### config.mk
export PLATFORM = asap7
export DESIGN_NAME = elastic_pipeline_register
export DESIGN_NICKNAME = d
export VERILOG_FILES = /design/src/rtl/elastic_pipeline_register_pkg.sv /design/src/rtl/elastic_pipeline_register_skid_stage.sv /design/src/rtl/elastic_pipeline_register.sv
export SDC_FILE = /design/constraint.sdc
export NUM_CORES = 1
export LEC_CHECK = 0
export BUFFER_PORTS_ARGS = -buffer_cell BUFx2_ASAP7_75t_R
export CORE_ASPECT_RATIO = 1.4
export CORE_MARGIN = 1
export CORE_UTILIZATION = 56
export CORNER = BC
export DETAILED_ROUTE_END_ITERATION = 8
export GPL_TIMING_DRIVEN = 0
export PLACE_DENSITY_LB_ADDON = 0.25
export SETUP_SLACK_MARGIN = 15.0
export SLEW_MARGIN = 20
export SYNTH_ARGS = -nofsm -noshare
export SYNTH_HDL_FRONTEND = slang
export SYNTH_HIERARCHICAL = 1
export SYNTH_MINIMUM_KEEP_SIZE = 0
export SYNTH_SLANG_ARGS = --single-unit
### constraint.sdc
# times in ps, capacitances in fF
create_clock -name clk_i -period 200 [get_ports clk_i]
set_input_delay 10 -clock clk_i [delete_from_list [all_inputs] [get_ports clk_i]]
set_output_delay 10 -clock clk_i [all_outputs]
set_load 2 [all_outputs]
### src/rtl/elastic_pipeline_register_pkg.sv
// Shared types for the elastic pipeline register: main-register load select,
// example boundary payload, and occupancy width helper.
package elastic_pipeline_register_pkg;

    typedef enum logic [1:0] {
        MAIN_HOLD      = 2'd0,
        MAIN_FROM_IN   = 2'd1,
        MAIN_FROM_SKID = 2'd2
    } main_sel_e;

    // EX/MEM boundary payload; callers size DATA_WIDTH with $bits() of it.
    typedef struct packed {
        logic [4:0]  rd_addr;
        logic        reg_write;
        logic        mem_read;
        logic        mem_write;
        logic [23:0] alu_result;
    } ex_mem_payload_t;

    function automatic int unsigned occ_width(input int unsigned stages);
        return $clog2(2 * stages + 1);
    endfunction

endpackage

### src/rtl/elastic_pipeline_register_skid_stage.sv
// One skid-buffered stage: main + skid registers with valid/ready on both sides.
// Ready is registered so downstream back-pressure never reaches upstream combinationally.
module elastic_pipeline_register_skid_stage
    import elastic_pipeline_register_pkg::*;
#(
    parameter int unsigned DATA_WIDTH = 32
) (
    input  logic                  clk_i,
    input  logic                  reset_i,
    input  logic                  flush_i,
    input  logic                  in_valid_i,
    output logic                  in_ready_o,
    input  logic [DATA_WIDTH-1:0] in_data_i,
    output logic                  out_valid_o,
    input  logic                  out_ready_i,
    output logic [DATA_WIDTH-1:0] out_data_o
);

    logic                  r_main_valid;
    logic                  r_skid_valid;
    logic                  r_ready;
    logic [DATA_WIDTH-1:0] r_main_data;
    logic [DATA_WIDTH-1:0] r_skid_data;

    logic      w_in_fire;
    logic      w_out_fire;
    logic      w_main_valid_nxt;
    logic      w_skid_valid_nxt;
    logic      w_skid_load;
    main_sel_e w_main_sel;

    assign w_in_fire  = in_valid_i & r_ready & ~flush_i;
    assign w_out_fire = r_main_valid & out_ready_i;

    // Next-state for both valid bits and the data-path steering.
    always_comb begin
        w_main_valid_nxt = r_main_valid;
        w_skid_valid_nxt = r_skid_valid;
        w_main_sel       = MAIN_HOLD;
        w_skid_load      = 1'b0;
        if (w_out_fire) begin
            if (r_skid_valid) begin
                w_main_sel       = MAIN_FROM_SKID;
                w_skid_valid_nxt = 1'b0;
            end else if (w_in_fire) begin
                w_main_sel       = MAIN_FROM_IN;
            end else begin
                w_main_valid_nxt = 1'b0;
            end
        end else if (w_in_fire) begin
            if (r_main_valid) begin
                w_skid_load      = 1'b1;
                w_skid_valid_nxt = 1'b1;
            end else begin
                w_main_sel       = MAIN_FROM_IN;
                w_main_valid_nxt = 1'b1;
            end
        end
        if (flush_i) begin
            w_main_valid_nxt = 1'b0;
            w_skid_valid_nxt = 1'b0;
        end
    end

    always_ff @(posedge clk_i) begin
        if (reset_i) begin
            r_main_valid <= 1'b0;
            r_skid_valid <= 1'b0;
            r_ready      <= 1'b1;
        end else begin
            r_main_valid <= w_main_valid_nxt;
            r_skid_valid <= w_skid_valid_nxt;
            r_ready      <= ~w_skid_valid_nxt;
        end
    end

    // Payload registers carry no reset; their valid bits qualify them.
    always_ff @(posedge clk_i) begin
        case (w_main_sel)
            MAIN_FROM_IN:   r_main_data <= in_data_i;
            MAIN_FROM_SKID: r_main_data <= r_skid_data;
            default:        r_main_data <= r_main_data;
        endcase
        if (w_skid_load) begin
            r_skid_data <= in_data_i;
        end
    end

    assign in_ready_o  = r_ready;
    assign out_valid_o = r_main_valid;
    assign out_data_o  = r_main_data;

endmodule

### src/rtl/elastic_pipeline_register.sv
// Chain of STAGES skid stages forming a stallable, flushable pipeline boundary,
// with a registered count of entries held across the chain.
module elastic_pipeline_register
    import elastic_pipeline_register_pkg::*;
#(
    parameter  int unsigned DATA_WIDTH = 32,
    parameter  int unsigned STAGES     = 1,
    localparam int unsigned OCC_WIDTH  = occ_width(STAGES)
) (
    input  logic                  clk_i,
    input  logic                  reset_i,
    input  logic                  flush_i,
    input  logic                  in_valid_i,
    output logic                  in_ready_o,
    input  logic [DATA_WIDTH-1:0] in_data_i,
    output logic                  out_valid_o,
    input  logic                  out_ready_i,
    output logic [DATA_WIDTH-1:0] out_data_o,
    output logic [OCC_WIDTH-1:0]  occupancy_o
);

    logic                  w_valid [STAGES+1];
    logic                  w_ready [STAGES+1];
    logic [DATA_WIDTH-1:0] w_data  [STAGES+1];
    logic                  w_in_fire;
    logic                  w_out_fire;
    logic [OCC_WIDTH-1:0]  r_occ;

    assign w_valid[0]      = in_valid_i;
    assign w_data[0]       = in_data_i;
    assign w_ready[STAGES] = out_ready_i;

    for (genvar g = 0; g < STAGES; g++) begin : g_stage
        elastic_pipeline_register_skid_stage #(
            .DATA_WIDTH (DATA_WIDTH)
        ) u_stage (
            .clk_i       (clk_i),
            .reset_i     (reset_i),
            .flush_i     (flush_i),
            .in_valid_i  (w_valid[g]),
            .in_ready_o  (w_ready[g]),
            .in_data_i   (w_data[g]),
            .out_valid_o (w_valid[g+1]),
            .out_ready_i (w_ready[g+1]),
            .out_data_o  (w_data[g+1])
        );
    end

    assign in_ready_o  = w_ready[0];
    assign out_valid_o = w_valid[STAGES];
    assign out_data_o  = w_data[STAGES];

    // Internal hand-offs keep the total constant; only the end boundaries move it.
    assign w_in_fire  = in_valid_i & w_ready[0] & ~flush_i;
    assign w_out_fire = w_valid[STAGES] & out_ready_i;

    always_ff @(posedge clk_i) begin
        if (reset_i || flush_i) begin
            r_occ <= '0;
        end else begin
            r_occ <= r_occ + OCC_WIDTH'(w_in_fire) - OCC_WIDTH'(w_out_fire);
        end
    end

    assign occupancy_o = r_occ;

endmodule

==> reports/qor.yml, run 1 <==
run:
  maxCapViolations: 0
route:
  drt_iter0_drc: 41
  drc_errors: 0
  vias_per_cell: 6.09
  wire_per_inst_um: 1.57
  antenna_left: 0
  vias: 3809
  drtPass1Iterations: 4
  routed_wl_um: 979
floorplan:
  die_h_um: 13.0
  die_w_um: 9.85
  io_pins: 73
  start_util_pct: 57.5
  dieArea_sq_um: 128
  core_sq_um: 84.0
  num_rows: 40
worst_setup_path:
  r2r_cells: 7
  setup.worst_path.class: "register to register"
  reg2reg_to: "g_stage[0].u_stage/out_data_o[2]$_DFFE_PP_"
  required_ps: 239
  startpoint_type: "register"
  arrival_ps: 206
  worstPathCellList: "BUFx3, INVx1, AO32x1, BUFx6f, NAND2x2, BUFx6f, OA21x2"
  end_kind: "register"
  slowest_stage: "DFFHQNx1"
  critical_path.max_fanout: 10
  r2r-start: "g_stage[0].u_stage/r_skid_valid$_SDFF_PP0_"
  slowest_delay_ps: 37
  r2r_slack_ps: 32
  critical_path.most_common_cell: "BUFx6f"
layout:
  antenna_cells: 0
  syn2layout_area_growth_pct: 30.0
  drive_gt1_share_pct: 53.6
  fin_nets: 578
  layout_common_cells: "BUFx2 (161), INVx1 (70), DFFHQNx1 (69)"
  utilization_pct: 74.8
  final_common_cell: "BUFx2"
min_path:
  hp-start: "in_data_i[1]"
  min_to: "g_stage[0].u_stage/r_skid_data[1]$_DFFE_PP_"
  min_path_cells: 4
  hp-class: "primary input to register"
yosys:
  yosysSeqAreaShare_pct: 41.7
  synth_cell_types: 28
  synth_cells: 386
  syn_area_sq_um: 48.3
  synth-warning-count: 33
  synth_nets: 423
  ys_ff_latch: 69
  synthArstFlopShare_pct: 0
  synth.avg_cell_area_sq_um: 0.125
  synthFlopType: "DFFHQNx1"
cts:
  htree_levels: 3
  tritoncts: "built"
  cts-root-buf: "BUFx4"
  worstSkewPairLatency_ps: 46
  path_clk_slew_ps: 16
  cts_buffer_depth: 2
  clock-sinks: 69
  cts-buffers-inserted: 9
place:
  hpwl_um: 663
  gp_congestion: 0.526
  place_ws_ps: 31.5
  portBuffers: 72
timing:
  setup_viol: 0
  worstMarginPinSlew_ps: 38.1
  fin_skew_ps: 2.91
  fmax_mhz: 5970
  rsz0062_at_grt: "false"
  slew_headroom_pct: 88.1
  period_minus_slack_ps: 168
  tns_ps: 0
  final.setup.worst_slack_ps: 32.4
  maxSlewViolCount: 0
  final-hold-violation-count: 0
  post-route-period-util_pct: 83.8
global_routing:
  grt_use_total_pct: 9.95
  globalRouteOverflowTotal: 0
  grt_pass1_wl_um: 1640
  grt_pass1_vias: 3879
  grt_start_max_net_pins: 11
power:
  max-vdd-ir-drop_uv: 6010
  power_density_nw_per_um2: 23500
  leakagePower_nw: 37.7
outcome:
  status: "finished clean"
## worst max-delay path by stage
stage / to / start / slack, ps
floorplan: g_stage[0].u_stage/out_data_o[0]$_DFFE_PP_ / g_stage[0].u_stage/out_valid_o$_SDFFE_PP0P_ / 40
global placement: g_stage[0].u_stage/out_data_o[29]$_DFFE_PP_ / g_stage[0].u_stage/out_valid_o$_SDFFE_PP0P_ / 32
detailed placement: g_stage[0].u_stage/out_data_o[22]$_DFFE_PP_ / g_stage[0].u_stage/out_valid_o$_SDFFE_PP0P_ / 31
CTS: g_stage[0].u_stage/out_data_o[2]$_DFFE_PP_ / g_stage[0].u_stage/r_skid_valid$_SDFF_PP0_ / 34
global route: g_stage[0].u_stage/out_data_o[1]$_DFFE_PP_ / g_stage[0].u_stage/r_skid_valid$_SDFF_PP0_ / 27
finish: g_stage[0].u_stage/out_data_o[2]$_DFFE_PP_ / g_stage[0].u_stage/r_skid_valid$_SDFF_PP0_ / 32
## area by class of cell
cell class                 instances  area, sq um
sequential                        69         20.1
inverter                          73         3.30
multi-input combinational        213         21.4
clock buffer                      15         1.65
tap                               80         2.33
fill                             466         21.2
timing repair buffer             144         10.5
buffer                            31         3.48
## synth_stat cells (2+ instances only)
| cell | n | area share, % |
|---|---|---|
| AO21x1 | 37 | 6.7 |
| AO21x2 | 28 | 5.9 |
| BUFx12f | 4 | 2.2 |
| BUFx2 | 15 | 2.3 |
| BUFx3 | 7 | 1.3 |
| BUFx6f | 5 | 1.5 |
| DFFHQNx1 | 69 | 42 |
| INVx1 | 70 | 6.3 |
| INVx2 | 2 | 0.24 |
| NAND2x2 | 2 | 0.60 |
| NOR2x1 | 32 | 5.8 |
| NOR3x1 | 2 | 0.66 |
| OA21x2 | 64 | 14 |
| OR2x2 | 2 | 0.36 |
| OR3x1 | 2 | 0.36 |
| OR4x1 | 33 | 7.0 |
## metrics by stage
stage / hold slack (ps) / cells / instance area [sq um] / power [mW]
6_report: 1.03 / 625 / 62.8 / 1.48
5_1_grt: 0.0246 / 625 / 62.8 / 1.52
2_1_floorplan: 5.26 / 386 / 48.3 / 1.01
3_3_place_gp: 21.7 / 538 / 55.9 / 1.09
3_5_place_dp: 21.9 / 538 / 55.9 / 1.10
4_1_cts: 0.163 / 625 / 62.8 / 1.48
## power breakdown
part | switching [mW] | internal [mW] | leakage (nW)
Sequential | 0.0518 | 0.664 | 9.98
Clock | 0.177 | 0.189 | 1.26
Combinational | 0.160 | 0.235 | 26.5
Total | 0.388 | 1.09 | 37.7
## what timing repair did
item / in CTS / in global routing
hold buffers: 72 / 0
setup buffers: 0 / 0
resized for setup: 0 / 0
endpoints found under the setup margin: 0 / 0
endpoints found under the hold margin: 69 / 0
## worst max-delay path, delay by kind of cell, from the launching register on
kind            cells  cell delay [ps]
compound gates      2               42
flops               1               37
simple gates        1               14
buf+inv             4               62
## cells by family (layout without fill, tap and decap cells)
kind of cell / count (synthesis) / after routing / synth area share [%]
AO/OA/AOI/OAI: 134 / 134 / 27.5
XOR/XNOR: 2 / 2 / 0.724
buffers and inverters: 104 / 263 / 14.0
flip-flops: 69 / 69 / 41.7
AND/OR/NAND/NOR: 77 / 77 / 16.1
## flip-flops by register name, summed over array words and instances (netlist names)
name,cells
g_stage.u_stage/in_ready_o,1
g_stage.u_stage/out_data_o,32
occupancy_o,2
g_stage.u_stage/r_skid_valid,1
g_stage.u_stage/r_skid_data,32
g_stage.u_stage/out_valid_o,1
## routing by layer
| layer | routed length [um] | part of all wire [%] | up-vias | GRT usage (%) |
|---|---|---|---|---|
| M1 | - | - | 1576 | - |
| M2 | 352 | 36 | 1959 | 19.6 |
| M3 | 501 | 51 | 225 | 21.3 |
| M4 | 79 | 8.1 | 49 | 2.81 |
| M5 | 45 | 4.6 | 0 | 4.84 |
| M6 | 0 | 0 | 0 | 0 |
| M7 | 0 | 0 | - | 0 |
(Power assumes the default switching activity.)
==> run 2: changes to the inputs <==
Settings changed: ABC_AREA set to 1, CORE_UTILIZATION 56 to 52.
Clock period 200 ps to 147 ps, I/O delays scaled along.
==> run 2 against run 1 <==
The flow now finishes with violations (setup timing). Flip-flop and latch count unchanged. Sequential power increased by 36%. Cell count increased by 7.4%. Combinational power increased by 43%. Via count increased by 8.6%. Final area increased by 24%. Global-route usage decreased by 0.68 points. Die area increased by 19%. Count of clock-buffer cells in the layout unchanged. Power increased by 40%. Synthesized cell count increased by 1.8%. Sequential share of layout area decreased by 6.1 points. Critical endpoint is now g_stage[0].u_stage/out_data_o[26]$_DFFE_PP_. Largest power group unchanged. Highest routed layer unchanged.
==> reports/qor.yml, run 2 <==
outcome:
  status: "complete, but fails checks"
  violations: "setup timing"
yosys:
  synth_common_cells: "OAI21x1 (99), DFFHQNx1 (69), NAND3x1 (65), INVx1 (40), NAND2x1 (34)"
  synth_top_area_share_pct: 36.4
  synthFlopType: "DFFHQNx1"
  yosysSeqAreaShare_pct: 36.4
  synth_top_cell_by_area: "DFFHQNx1"
  synth_nets: 430
  synth_area_leaders: "DFFHQNx1 (36%), OAI21x1 (21%), NAND3x1 (19%)"
  ys_ff_latch: 69
  synth.avg_cell_area_sq_um: 0.141
  synth_cells: 393
  syn_area_sq_um: 55.3
  synth-warning-count: 33
  synthArstFlopShare_pct: 0
  synth_most_common_cell: "OAI21x1"
  synth_cell_types: 22
place:
  hpwl_um: 752
  gp_congestion: 0.531
  place_ws_ps: -22.5
  portBuffers: 72
  post_dp_cell_area_sq_um: 63.8
route:
  drtPass1Iterations: 4
  vias_per_cell: 6.17
  drc_errors: 0
  vias: 4138
  drt_iter0_drc: 43
  antenna_left: 0
  wire_per_inst_um: 1.73
  routed_wl_um: 1160
timing:
  final.setup.worst_slack_ps: -12.5
  fin_skew_ps: 2.41
  final-hold-violation-count: 0
  slew_headroom_pct: 83.5
  rsz0062_at_grt: "true"
  worstMarginPinSlew_ps: 52.7
  period_minus_slack_ps: 159
  maxSlewViolCount: 0
  tns_ps: -321
  post-route-period-util_pct: 108
  fmax_mhz: 6270
  setup_viol: 35
floorplan:
  start_util_pct: 53.9
  core_sq_um: 103
  die_h_um: 14.2
  num_rows: 44
  dieArea_sq_um: 152
  io_pins: 73
  die_w_um: 10.7
layout:
  final_common_cell: "BUFx2"
  layout_common_cells: "BUFx2 (147), OAI21x1 (99), DFFHQNx1 (68)"
  nFillCells: 473
  fin_nets: 616
  syn2layout_area_growth_pct: 40.2
  drive_gt1_share_pct: 41.3
  antenna_cells: 0
  fin_area_sq_um: 77.6
  utilization_pct: 75.6
cts:
  path_clk_slew_ps: 17
  cts-root-buf: "BUFx4"
  cts-buffers-inserted: 9
  tritoncts: "built"
  clock-sinks: 69
  cts_buffer_depth: 2
  worstSkewPairLatency_ps: 46
  htree_levels: 3
worst_setup_path:
  arrival_ps: 196
  end_kind: "register"
  worstPathCellList: "NOR2x2, BUFx3, NAND3x1, OAI21x1, OAI21x1"
  path_buf_inv: 1
  critical_path.most_common_cell: "OAI21x1"
  required_ps: 183
  critical_path.max_fanout: 10
  slowest_delay_ps: 53
  setup.worst_path.class: "register to register"
  startpoint_type: "register"
  slowest_stage: "DFFHQNx2"
  critPathTopFamily: "flip-flops"
min_path:
  hp-class: "primary input to register"
power:
  max-vdd-ir-drop_uv: 7560
  power_density_nw_per_um2: 26600
  leakagePower_nw: 50.1
global_routing:
  grt_pass1_vias: 4061
  globalRouteOverflowTotal: 0
  grt_use_total_pct: 9.27
  grt_start_max_net_pins: 11
  grt_pass1_wl_um: 1800
run:
  maxCapViolations: 0
-- run 2: cell types whose count changed after synthesis, moves of 4 or more --
cell / before / now
BUFx4f: 0 / 6
NAND2x1: 0 / 34
AO21x1: 37 / 33
OR4x1: 33 / 0
BUFx12f: 4 / 0
INVx1: 70 / 40
OA21x2: 64 / 0
NOR2x1: 32 / 3
AO21x2: 28 / 0
NAND3x1: 0 / 65
OAI21x1: 1 / 99
BUFx2: 15 / 9
-- run 2: layout make-up --
type                            count  area (sq um)  area share, %
Timing Repair Buffer              175          15.0           19.3
Tap cell                           88          2.57           3.31
Sequential cell                    69          20.1           26.0
Clock buffer                       15          1.72           2.22
Inverter                           42          1.91           2.46
Buffer                             33          5.76           7.42
Multi-Input combinational cell    249          30.5           39.3
-- run 2: stage by stage --
stage	cells	hold slack, ps	total power, mW
floorplan	393	11.4	1.35
global placement	553	27.3	1.46
detailed placement	553	27.3	1.47
CTS	659	0.564	2.05
global route	671	0.0251	2.12
finish	671	0.770	2.07
-- run 2: metal layers --
layer	vias up	share of wire [%]	GRT usage [%]	wire length, um
M4	47	6.6	2.98	77
M5	0	4.1	3.47	47
M3	166	54	19.8	624
M6	0	0	0	0
M2	2248	35	18.6	411
M7	-	0	0	0
M1	1677	-	-	-
-- run 2: where the power goes --
group	switching [mW]	internal, mW	total (mW)
combinational	0.291	0.274	0.565
clock	0.245	0.279	0.525
sequential	0.0781	0.899	0.977
total	0.614	1.45	2.07
-- run 2: cells by family (layout without fill, tap and decap cells) --
| family | after synthesis | in the layout | synth area share [%] |
|---|---|---|---|
| AOI/OAI and AO/OA | 136 | 136 | 26.9 |
| xor gates and xnor gates | 1 | 1 | 0.316 |
| buffers and inverters | 75 | 265 | 9.54 |
| DFF | 69 | 69 | 36.4 |
| and+or+nand+nor | 112 | 112 | 26.8 |
-- run 2: repair_timing --
action | CTS | global route
hold buffers | 69 | 2
pin swaps | 30 | 32
setup buffers | 14 | 6
endpoints found under the setup margin | 68 | 71
gates resized for setup | 62 | 19
cloned | 8 | 4
hold endpoints to repair | 68 | 2
-- run 2: final timing paths --
path | from | to | slack [ps] | cells after the start
worst max-delay path | g_stage[0].u_stage/out_valid_o$_SDFFE_PP0P_ | g_stage[0].u_stage/out_data_o[26]$_DFFE_PP_ | -12 | 5
worst min-delay path | flush_i | occupancy_o[1]$_SDFF_PP0_ | 0.8 | 5
worst max register to register | g_stage[0].u_stage/out_valid_o$_SDFFE_PP0P_ | g_stage[0].u_stage/out_data_o[26]$_DFFE_PP_ | -12 | 5
worst min register to register | g_stage[0].u_stage/r_skid_valid$_SDFF_PP0_ | g_stage[0].u_stage/r_skid_valid$_SDFF_PP0_ | 41 | 1
-- run 2: worst reg2reg max path, stage delays in order (launching register included) --
cell	delay [ps]
DFFHQNx2	53
NOR2x2	22
BUFx3	30
NAND3x1	23
OAI21x1	13
OAI21x1	10
==> run 3: changes to the inputs <==
==> constraint.sdc (replaced) <==
# times in ps, capacitances in fF
create_clock -name clk_i -period 147 [get_ports clk_i]
set_input_delay 14.7 -clock clk_i [delete_from_list [all_inputs] [get_ports clk_i]]
set_output_delay 14.7 -clock clk_i [all_outputs]
set_load 2 [all_outputs]
==> run 3 against run 2 <==
The flow still finishes with violations (setup timing). Core utilization down 0.60 points. Die area unchanged. Hold slack better by 1.4 ps. Combinational power down 2%. Critical path type unchanged. Largest power group unchanged.
==> reports/qor.yml, run 3 (synthesis gave the netlist of run 2 again) <==
layout:
  final_common_cell: "BUFx2"
  fin_nets: 610
  layout_common_cells: "BUFx2 (144), OAI21x1 (99), DFFHQNx1 (68)"
  fin_area_sq_um: 77.0
  utilization_pct: 75.0
  syn2layout_area_growth_pct: 39.1
  antenna_cells: 0
  drive_gt1_share_pct: 41.2
worst_setup_path:
  r2r_cells: 6
  required_ps: 184
  startpoint_type: "register"
  critical_path.max_fanout: 10
  reg2reg_to: "g_stage[0].u_stage/out_data_o[21]$_DFFE_PP_"
  setup.worst_path.class: "register to register"
  r2r_slack_ps: -12
  r2r-start: "g_stage[0].u_stage/out_valid_o$_SDFFE_PP0P_"
  arrival_ps: 195
  crit_start: "g_stage[0].u_stage/out_valid_o$_SDFFE_PP0P_"
  cp-endpoint: "g_stage[0].u_stage/out_data_o[21]$_DFFE_PP_"
  end_kind: "register"
global_routing:
  grt_use_total_pct: 9.30
  grt_pass1_vias: 4078
  grt_start_max_net_pins: 11
  grt_pass1_wl_um: 1800
  globalRouteOverflowTotal: 0
place:
  portBuffers: 72
  place_ws_ps: -22.5
  post_dp_cell_area_sq_um: 63.8
  hpwl_um: 752
  gp_congestion: 0.531
power:
  seq_power_share_pct: 47.6
  power.switching_mw: 0.606
  clockPowerShare_pct: 25.4
  power_mw: 2.05
  max-vdd-ir-drop_uv: 7600
  p_int_mw: 1.45
  leakagePower_nw: 49.6
  power_density_nw_per_um2: 26700
  p_sw_share_pct: 29.5
  pwr-share-comb_pct: 27.0
outcome:
  status: "complete, but fails checks"
  violations: "setup timing"
cts:
  path_clk_slew_ps: 16
  cts-buffers-inserted: 9
  tritoncts: "built"
  clock-sinks: 69
  htree_levels: 3
  worstSkewPairLatency_ps: 46
  cts_buffer_depth: 2
  cts-root-buf: "BUFx4"
route:
  wire_per_inst_um: 1.63
  wl_m2_um: 394
  routed_wl_um: 1090
  dr_wl_m3_um: 575
  top_layer_used: "M5"
  drtPass1Iterations: 3
  vias: 4013
  antenna_left: 0
  drt_iter0_drc: 43
  vias_per_cell: 6.03
  drc_errors: 0
  wl_m4_um: 68
floorplan:
  die_h_um: 14.2
  die_w_um: 10.7
  io_pins: 73
  dieArea_sq_um: 152
  num_rows: 44
  core_sq_um: 103
  start_util_pct: 53.9
min_path:
  hp-start: "reset_i"
  hp-class: "primary input to register"
run:
  maxCapViolations: 0
timing:
  rsz0062_at_grt: "true"
  final.setup.worst_slack_ps: -11.6
  setup_viol: 34
  final-hold-violation-count: 0
  period_minus_slack_ps: 159
  fin_skew_ps: 2.33
  fmax_mhz: 6310
  hold-worst-slack_ps: 2.17
  worstMarginPinSlew_ps: 52.7
  post-route-period-util_pct: 108
  maxSlewViolCount: 0
  slew_headroom_pct: 83.5
-- run 3: worst min-delay path by stage --
| stage | endpoint | slack [ps] | depth (start not counted) |
|---|---|---|---|
| after global placement | g_stage[0].u_stage/out_data_o[16]$_DFFE_PP_ | 35 | 3 |
| after floorplan | g_stage[0].u_stage/out_data_o[6]$_DFFE_PP_ | 19 | 2 |
| after detailed placement | g_stage[0].u_stage/out_data_o[2]$_DFFE_PP_ | 35 | 3 |
| final | occupancy_o[1]$_SDFF_PP0_ | 2 | 5 |
| after global routing | occupancy_o[1]$_SDFF_PP0_ | 1 | 5 |
| after CTS | g_stage[0].u_stage/out_data_o[7]$_DFFE_PP_ | 2 | 5 |
-- run 3: routing by layer --
layer  vias to the layer above  global-route usage (%)
M7                           -                       0
M6                           0                       0
M5                           0                    3.55
M4                          47                    2.98
M3                         130                    20.0
M2                        2170                    18.4
M1                        1666                       -
-- run 3: per-stage QoR --
stage | instances | setup TNS, ps
after global placement | 553 | -764
after CTS | 659 | -214
after floorplan | 393 | -291
after global routing | 665 | -439
final | 665 | -322
after detailed placement | 553 | -785
-- run 3: power by group through the flow --
| stage | registers [mW] | clock network [mW] | logic, mW |
|---|---|---|---|
| after floorplan | 0.993 | 0 | 0.353 |
| after detailed placement | 1.00 | 0 | 0.468 |
| after global placement | 0.997 | 0 | 0.463 |
| after CTS | 0.976 | 0.526 | 0.551 |
| after global routing | 0.983 | 0.550 | 0.580 |
| final | 0.977 | 0.522 | 0.556 |
-- run 3: repair_timing --
item,4_1_cts,5_1_grt
setup endpoints to repair,69,75
pin swaps,30,28
setup buffers,15,4
hold buffers,68,0
gates cloned,8,2
endpoints found under the hold margin,68,0
gates resized for setup,63,18
-- run 3: worst max-delay path, stage by stage, from the launching register on --
cell	delay (ps)
DFFHQNx2	53
NOR2x2	22
AOI21x1	16
BUFx6f	18
BUFx12f	17
OAI21x1	10
OAI21x1	6
-- run 3: final cells by class --
cell class                      instances  area (sq um)
Timing Repair Buffer                  169          14.4
Multi-Input combinational cell        249          30.4
Inverter                               42          1.97
Clock buffer                           15          1.72
Buffer                                 33          5.79
Tap cell                               88          2.57
Fill cell                             485          25.7
Sequential cell                        69          20.1
